### config.mk
export PLATFORM = asap7
export DESIGN_NAME = rca_reg_adder
export DESIGN_NICKNAME = d
export VERILOG_FILES = /design/src/rtl/adder_pkg.sv /design/src/rtl/dff_reg.sv /design/src/rtl/full_adder.sv /design/src/rtl/rca_reg_adder.sv
export SDC_FILE = /design/constraint.sdc
export NUM_CORES = 1
export LEC_CHECK = 0
export BUFFER_PORTS_ARGS = -buffer_cell BUFx4_ASAP7_75t_R
export CAP_MARGIN = 20
export CORE_UTILIZATION = 46
export CORNER = BC
export CTS_CLUSTER_DIAMETER = 15
export DETAILED_ROUTE_END_ITERATION = 8
export HOLD_SLACK_MARGIN = 12.0
export MAX_ROUTING_LAYER = M5
export PLACE_DENSITY = 0.86
export REMOVE_ABC_BUFFERS = 1
export SYNTH_ARGS = -nofsm -noshare
export SYNTH_HDL_FRONTEND = slang
export SYNTH_HIERARCHICAL = 1
export SYNTH_MINIMUM_KEEP_SIZE = 0
export SYNTH_SLANG_ARGS = --single-unit
### constraint.sdc
# times in ps, capacitances in fF
create_clock -name clk -period 1070 [get_ports clk]
set_input_delay 107 -clock clk [delete_from_list [all_inputs] [get_ports clk]]
set_output_delay 107 -clock clk [all_outputs]
set_load 0.5 [all_outputs]
### src/rtl/adder_pkg.sv
// adder_pkg: shared default operand width for the adder family
package adder_pkg;
    localparam int ADDER_N = 16;
endpackage

### src/rtl/dff_reg.sv
// dff_reg: W-bit register with sync active-low clear; ports clk, rst_n, d -> q
module dff_reg #(
    parameter int W = 17
) (
    input  logic         clk,
    input  logic         rst_n,
    input  logic [W-1:0] d,
    output logic [W-1:0] q
);
    logic [W-1:0] q_d, q_q;
    always_comb q_d = rst_n ? d : '0;
    always_ff @(posedge clk) q_q <= q_d;
    assign q = q_q;
endmodule

### src/rtl/full_adder.sv
// full_adder: 1-bit full adder; ports a, b, cin -> s (sum), cout (carry), p (propagate)
module full_adder (
    input  logic a,
    input  logic b,
    input  logic cin,
    output logic s,
    output logic cout,
    output logic p
);
    assign p    = a ^ b;
    assign s    = p ^ cin;
    assign cout = (a & b) | (p & cin);
endmodule

### src/rtl/rca_reg_adder.sv
// rca_reg_adder: N-bit ripple-carry adder; A, B, Cin -> comb S, Cout, P; registered out = {Cout, S}
module rca_reg_adder
    import adder_pkg::*;
#(
    parameter int N = ADDER_N
) (
    input  logic         clk,
    input  logic         rst_n,
    input  logic [N-1:0] A,
    input  logic [N-1:0] B,
    input  logic         Cin,
    output logic [N-1:0] S,
    output logic         Cout,
    output logic [N-1:0] P,
    output logic [N:0]   out
);
    logic [N:0] c;
    assign c[0] = Cin;
    for (genvar i = 0; i < N; i++) begin : g_fa
        full_adder u_fa (
            .a   (A[i]),
            .b   (B[i]),
            .cin (c[i]),
            .s   (S[i]),
            .cout(c[i+1]),
            .p   (P[i])
        );
    end
    assign Cout = c[N];
    dff_reg #(.W(N + 1)) u_out (
        .clk  (clk),
        .rst_n(rst_n),
        .d    ({Cout, S}),
        .q    (out)
    );
endmodule

==> impl_metrics.py, run 1 <==
metrics = {
    "global_route": {
        "grt_first_pass_wirelength_um": 583,
        "grt_start_max_net_pins": 18,
        "grt_pass1_vias": 1338,
        "grt_overflow": 0,
        "track_usage": 0.1033,
    },
    "placed_design": {
        "numPortBuffers": 84,
        "place.gp.congestion": 0.5765,
        "placed_area_um2": 25.03,
        "dp_slack_ps": 335.4,
        "dp_hpwl_um": 336.1,
    },
    "route": {
        "wl_per_cell_um": 1.416,
        "drc": 0,
        "vias": 1096,
        "firstDrtPassIters": 2,
        "viasPerCell": 4.473,
        "totalWireLength_um": 347,
        "ant_nets": 0,
        "wl_m3_um": 180,
        "drtIter0Drc": 14,
        "wl_m2_um": 80,
        "wl_m4_um": 39,
    },
    "cells_and_area": {
        "areaGrowthSynthToFinish_pct": 65.75,
        "fillers": 160,
        "seqCellArea_um2": 4.957,
        "utilization": 0.7842,
        "drive_gt1_frac": 0.5172,
        "n_antenna_cell": 0,
        "final_common_cell": "BUFx4",
        "multi_input_area_um2": 8.136,
        "final_cell_mix": "BUFx4, INVx1, DFFHQNx1, XOR2x1, FAx1",
        "num-nets-final": 255,
        "largest_register_ff_count": 17,
        "final_area_um2": 25.69,
    },
    "die": {
        "die_w_um": 7.804,
        "die-area_um2": 60.90,
        "io_pins": 85,
        "num_rows": 21,
        "fp.dieH_um": 7.804,
        "core_area_um2": 32.76,
        "start_util": 0.4731,
    },
    "power_and_ir_drop": {
        "powerDensity_nw_per_um2": 3849,
        "finalPower_uw": 98.89,
        "seqPwrFrac": 0.294,
        "switching_share": 0.2532,
        "power.switching_uw": 25.04,
        "combPwrFrac": 0.457,
        "p_leak_uw": 0.01770,
        "internal-power_uw": 73.84,
        "vdd_drop_max_v": 0.003496,
        "clock_power_share": 0.249,
    },
    "synthesis": {
        "syn_area_per_cell_um2": 0.1336,
        "yosysTopAreaCell": "DFFHQNx1",
        "yosysSeqAreaShare": 0.3198,
        "ys_ff_latch": 17,
        "synth.area.top_cells": "DFFHQNx1, FAx1, XOR2x1",
        "synthCells": 116,
        "synth_top_area_share": 0.3198,
        "ys_warn_count": 49,
        "synth_area_um2": 15.50,
        "ys_types": 7,
    },
    "timing": {
        "tns_ps": 0,
        "worstMarginPinSlew_ps": 35.08,
        "setup_viol": 0,
        "fin_crit_sh": 0.6829,
        "fin_ws_ps": 339.3,
        "final_hold_viol_count": 0,
        "report.final.slew_viol_count": 0,
        "period_needed_ps": 730.7,
        "max_freq_ghz": 1.369,
        "rsz0062_at_grt": "false",
        "slew_headroom": 0.8904,
    },
    "critical_path": {
        "critPathRequiredTime_ps": 963,
        "critPathLaunchType": "input port",
        "crit_path_end_kind": "output port",
        "cp_top_family": "adder cells",
        "worstPathMaxFanout": 2,
        "cpPeakStageDelay_ps": 31,
        "cp_num_buf_inv": 18,
        "crit_arrival_ps": 624,
        "slowest_stage": "FAx1",
        "criticalPathCategory": "input port to output port",
    },
    "cts": {
        "cts_tree": "built",
        "clock-root-buffer": "BUFx2",
        "cts.sinks": 17,
        "cts.path.max_buffers": 2,
        "hold_buffers": 0,
        "clk_pin_slew_ps": 24,
        "cts-htree-levels": 1,
        "cts_made_buffers": 3,
        "cts-resized-gates": 0,
        "postCtsSetupBuffers": 0,
    },
    "status": {
        "status": "finished clean",
    },
    "job": {
        "drv.max_cap_violation_count": 0,
    },
    "min_path": {
        "min_path_type": "input port to flop",
    },
}
==> metrics by stage <==
stage,std cells,hold WS (ps)
3_3_place_gp,241,142.9
3_5_place_dp,241,142.9
4_1_cts,245,103.7
2_1_floorplan,115,108.9
6_report,245,103.4
5_1_grt,245,103.1
==> cells by family (layout without fill, tap and decap cells) <==
| family | count (synthesis) | after routing | share of synthesized area |
|---|---|---|---|
| buffers and inverters | 50 | 137 | 0.1552 |
| flip-flops | 17 | 17 | 0.3198 |
| AND/OR/NAND/NOR | 17 | 17 | 0.1336 |
| adder cells (fa/ha/maj) | 16 | 16 | 0.2107 |
| XOR/XNOR | 16 | 16 | 0.1806 |
==> layer usage <==
metal  global-route usage  vias up  share of wire
M6                      -        0              0
M3                 0.1761       90           0.52
M4                0.02639       48           0.11
M7                      -        -              0
M1                      -      410              -
M5                0.06700        0           0.14
M2                 0.1194      548           0.23
==> area by class of cell <==
| class | count | area share |
|---|---|---|
| Multi-Input combinational cell | 49 | 0.3167 |
| Timing Repair Buffer | 84 | 0.3337 |
| Sequential cell | 17 | 0.1930 |
| Tap cell | 42 | 0.04767 |
| Inverter | 49 | 0.08343 |
| Clock buffer | 4 | 0.02554 |
==> Yosys cell counts <==
| library cell | n |
|---|---|
| AND2x4 | 10 |
| AND2x2 | 7 |
| DFFHQNx1 | 17 |
| XOR2x1 | 16 |
| BUFx12f | 1 |
| FAx1 | 16 |
| INVx1 | 49 |
==> path summary, 6_finish.rpt <==
kind	start	to	slack (ps)	cells past startpoint
worst max-delay path	B[0]	S[15]	339	34
worst min-delay path	rst_n	u_out/q[4]$_SDFF_PN0_	103	2
==> power by group through the flow <==
| stage | Sequential, uW | Combinational [uW] | Clock (uW) |
|---|---|---|---|
| after floorplan | 29.9 | 18.2 | 0 |
| after global placement | 29.9 | 44.9 | 0 |
| after global routing | 29.2 | 47.3 | 25.6 |
| after CTS | 29.1 | 45.8 | 24.8 |
| final | 29.0 | 45.2 | 24.7 |
| after detailed placement | 30.0 | 45.6 | 0 |
Power figures use the tool's default switching activity.
==> inputs of run 2 (changes only) <==
CORE_UTILIZATION = 43   (was 46)
PLACE_DENSITY = 0.81   (was 0.86)
clock period = 710 ps   (was 1070 ps; I/O delays follow)
==> impl_metrics.py, run 2 (synthesis gave the netlist of run 1 again) <==
metrics = {
    "critical_path": {
        "slowest_stage": "FAx1",
        "critPathLaunchType": "input port",
        "worstPathMaxFanout": 2,
        "crit_arrival_ps": 585,
        "cpPeakStageDelay_ps": 29,
        "criticalPathCategory": "input port to output port",
        "crit_path_end_kind": "output port",
        "critPathRequiredTime_ps": 639,
    },
    "placed_design": {
        "dp_hpwl_um": 330.8,
        "dp_slack_ps": 47.58,
        "numPortBuffers": 84,
        "placed_area_um2": 25.03,
        "place.gp.congestion": 0.5580,
    },
    "route": {
        "wl_m4_um": 37,
        "ant_nets": 0,
        "drc": 0,
        "vias": 1073,
        "wl_m2_um": 88,
        "drtIter0Drc": 10,
        "wl_per_cell_um": 1.384,
        "firstDrtPassIters": 2,
        "wl_m3_um": 174,
        "totalWireLength_um": 339,
        "viasPerCell": 4.380,
    },
    "die": {
        "fp.dieH_um": 8.003,
        "die-area_um2": 64.05,
        "num_rows": 21,
        "io_pins": 85,
        "start_util": 0.4602,
        "core_area_um2": 33.68,
        "die_w_um": 8.003,
    },
    "timing": {
        "period_needed_ps": 655.8,
        "fin_crit_sh": 0.9237,
        "final_hold_viol_count": 0,
        "setup_viol": 0,
        "rsz0062_at_grt": "false",
        "tns_ps": 0,
        "slew_headroom": 0.8929,
        "max_freq_ghz": 1.525,
        "fin_ws_ps": 54.17,
        "worstMarginPinSlew_ps": 34.29,
        "report.final.slew_viol_count": 0,
    },
    "cts": {
        "clk_pin_slew_ps": 21,
        "cts_tree": "built",
        "cts-htree-levels": 1,
        "cts-resized-gates": 0,
        "hold_buffers": 0,
        "cts.path.max_buffers": 2,
        "clock-root-buffer": "BUFx2",
        "cts.sinks": 17,
        "cts_made_buffers": 3,
        "postCtsSetupBuffers": 0,
    },
    "global_route": {
        "grt_first_pass_wirelength_um": 600,
        "grt_overflow": 0,
        "grt_start_max_net_pins": 18,
        "grt_pass1_vias": 1275,
        "track_usage": 0.09457,
    },
    "cells_and_area": {
        "largest_register_ff_count": 17,
        "areaGrowthSynthToFinish_pct": 63.40,
        "final_cell_mix": "BUFx4, INVx1, DFFHQNx1, XOR2x1, FAx1",
        "num-nets-final": 255,
        "final_area_um2": 25.33,
        "drive_gt1_frac": 0.5172,
        "n_antenna_cell": 0,
        "final_common_cell": "BUFx4",
    },
    "power_and_ir_drop": {
        "finalPower_uw": 130.3,
        "p_leak_uw": 0.01729,
        "vdd_drop_max_v": 0.001598,
        "powerDensity_nw_per_um2": 5145,
    },
    "min_path": {
        "min_path_type": "input port to flop",
    },
    "status": {
        "status": "finished clean",
    },
    "job": {
        "drv.max_cap_violation_count": 0,
    },
}
==> run 2: changes by cell type in the layout (fill, tap and decap cells not counted) <==
cell	change
BUFx2	+1
BUFx24	-1
==> run 2: final cells by class <==
cell class	count	area, um2
clock buffer	4	0.2916
fill	181	8.354
sequential	17	4.957
timing repair buffer	84	8.573
tap	42	1.225
multi-input combinational	49	8.136
inverter	49	2.143
==> run 2: path summary, 6_finish.rpt <==
check	startpoint	endpoint	slack, ps	cells after the start
worst max-delay path	B[0]	S[15]	54	34
worst min-delay path	rst_n	u_out/q[4]$_SDFF_PN0_	70	2
==> run 2: report_power, final <==
group / total [uW] / internal (uW) / switching, uW
clock network: 18.7 / 7.54 / 11.2
logic: 67.9 / 44.4 / 23.5
registers: 43.7 / 42.5 / 1.25
total: 130 / 94.4 / 35.9
==> run 2: metal layers <==
metal / up-vias / GRT usage / share of wire
M2: 523 / 0.1193 / 0.26
M3: 94 / 0.1574 / 0.51
M6: 0 / - / 0
M1: 411 / - / -
M7: - / - / 0
M5: 0 / 0.05135 / 0.11
M4: 45 / 0.02766 / 0.11
==> run 2: per-stage QoR <==
step	cells	util	hold slack, ps
final	245	0.7519	70.44
after global routing	245	0.7519	69.46
after CTS	245	0.7519	69.79
after detailed placement	241	0.7433	107.3
after global placement	241	0.7433	107.0
after floorplan	115	-	72.95
==> run 2: worst max-delay path: cells and delay by family <==
family,cells,cell delay [ps]
buffers and inverters,18,230
adders and majority gates,16,281
==> inputs of run 3 (changes only) <==
CAP_MARGIN = 5   (was 20)
CORE_UTILIZATION = 39   (was 43)
PLACE_DENSITY = 0.78   (was 0.81)
clock period = 575 ps   (was 710 ps; I/O delays follow)
==> impl_metrics.py, run 3 (synthesis gave the netlist of run 1 again) <==
metrics = {
    "global_route": {
        "top_usage_layer": "M3",
        "grt_util_m4": 0.02683,
        "track_usage": 0.08113,
        "grt_overflow": 0,
        "grt_use_m3": 0.1325,
        "grt_start_max_net_pins": 18,
        "grt_use_m2": 0.1004,
        "grt_pass1_vias": 1259,
        "grt_first_pass_wirelength_um": 530,
    },
    "die": {
        "io_pins": 85,
        "die-area_um2": 68.94,
        "start_util": 0.3984,
        "num_rows": 23,
        "fp.dieH_um": 8.303,
        "die_w_um": 8.303,
        "core_area_um2": 38.90,
    },
    "placed_design": {
        "place.gp.congestion": 0.6002,
        "placed_area_um2": 25.41,
        "dp.cells": 248,
        "dp_slack_ps": -61.42,
        "numPortBuffers": 84,
        "dp_hpwl_um": 323,
    },
    "route": {
        "ant_nets": 0,
        "drtIter0Drc": 8,
        "firstDrtPassIters": 2,
        "viasPerCell": 4.262,
        "drc": 0,
        "totalWireLength_um": 331,
        "wl_per_cell_um": 1.313,
        "vias": 1074,
    },
    "cells_and_area": {
        "n_antenna_cell": 0,
        "final_common_cell": "BUFx4",
        "final_cell_mix": "BUFx4, INVx1, DFFHQNx1, XOR2x1, FAx1",
        "stdcell_count": 252,
        "final_area_um2": 26.14,
        "drive_gt1_frac": 0.5243,
        "num-nets-final": 258,
        "areaGrowthSynthToFinish_pct": 68.67,
        "largest_register_ff_count": 17,
    },
    "timing": {
        "fin_ws_ps": -44.52,
        "setup_viol": 3,
        "max_freq_ghz": 1.614,
        "worstMarginPinSlew_ps": 35.05,
        "fin_crit_sh": 1.077,
        "report.final.slew_viol_count": 0,
        "rsz0062_at_grt": "true",
        "slew_headroom": 0.8905,
        "period_needed_ps": 619.5,
        "final_hold_viol_count": 0,
    },
    "cts": {
        "cts.path.max_buffers": 2,
        "clock-root-buffer": "BUFx2",
        "cts.sinks": 17,
        "cts_made_buffers": 3,
        "clk_pin_slew_ps": 22,
        "cts_tree": "built",
        "cts-htree-levels": 1,
        "postCtsSetupBuffers": 0,
    },
    "status": {
        "status": "complete, but fails checks",
        "violations": "setup timing",
    },
    "power_and_ir_drop": {
        "finalPower_uw": 172.4,
        "p_leak_uw": 0.01796,
        "vdd_drop_max_v": 0.002472,
        "powerDensity_nw_per_um2": 6593,
    },
    "critical_path": {
        "worstPathMaxFanout": 2,
        "crit_path_end_kind": "output port",
        "cp_num_buf_inv": 18,
        "critPathLaunchType": "input port",
        "cpPeakStageDelay_ps": 30,
        "crit_arrival_ps": 562,
        "slowest_stage": "FAx1",
        "cp_top_family": "adder cells",
        "critPathRequiredTime_ps": 518,
        "criticalPathCategory": "input port to output port",
    },
    "min_path": {
        "min_path_type": "input port to flop",
    },
    "job": {
        "drv.max_cap_violation_count": 0,
    },
}
-- run 3: area by class of cell --
class / instances / area (um2)
fillers: 196 / 12.76
repair buffers: 87 / 9.113
multi-input cells: 49 / 8.136
flip-flops and latches: 17 / 4.957
inverters: 49 / 2.143
well taps: 46 / 1.341
clock buffers: 4 / 0.4520
-- run 3: layer usage --
metal  wire length [um]  vias up  part of all wire
M2                   94      525              0.28
M6                    0        0                 0
M7                    0        -                 0
M1                    -      418                 -
M4                   33       42              0.10
M3                  161       89              0.49
M5                   41        0              0.12
-- run 3: repair_timing --
action | in CTS | in global routing
hold buffers | 0 | 0
gates resized for setup | 9 | 1
setup endpoints to repair | 4 | 4
-- run 3: report_power, final --
part	switching, uW	internal, uW
Sequential	1.55	52.4
Clock	14.3	18.8
Combinational	29.4	55.9
-- run 3: tightest hold or removal path, cell delays in order --
cell and delay (ps):
BUFx4f 10, FAx1 11, INVx1 7, AND2x2 13
-- run 3: final timing paths --
path  from               endpoint  slack (ps)  depth (start not counted)
max   B[0]                  S[15]         -45                         34
min    Cin  u_out/q[0]$_SDFF_PN0_          53                          4
-- run 3: per-stage QoR --
step                hold slack (ps)  setup TNS (ps)    util
floorplan                     59.45               0       -
global placement              93.40          -105.9  0.6533
detailed placement            93.34          -160.2  0.6533
CTS                           52.16          -116.0  0.6717
global route                  52.52          -205.0  0.6720
finish                        52.89          -92.63  0.6720
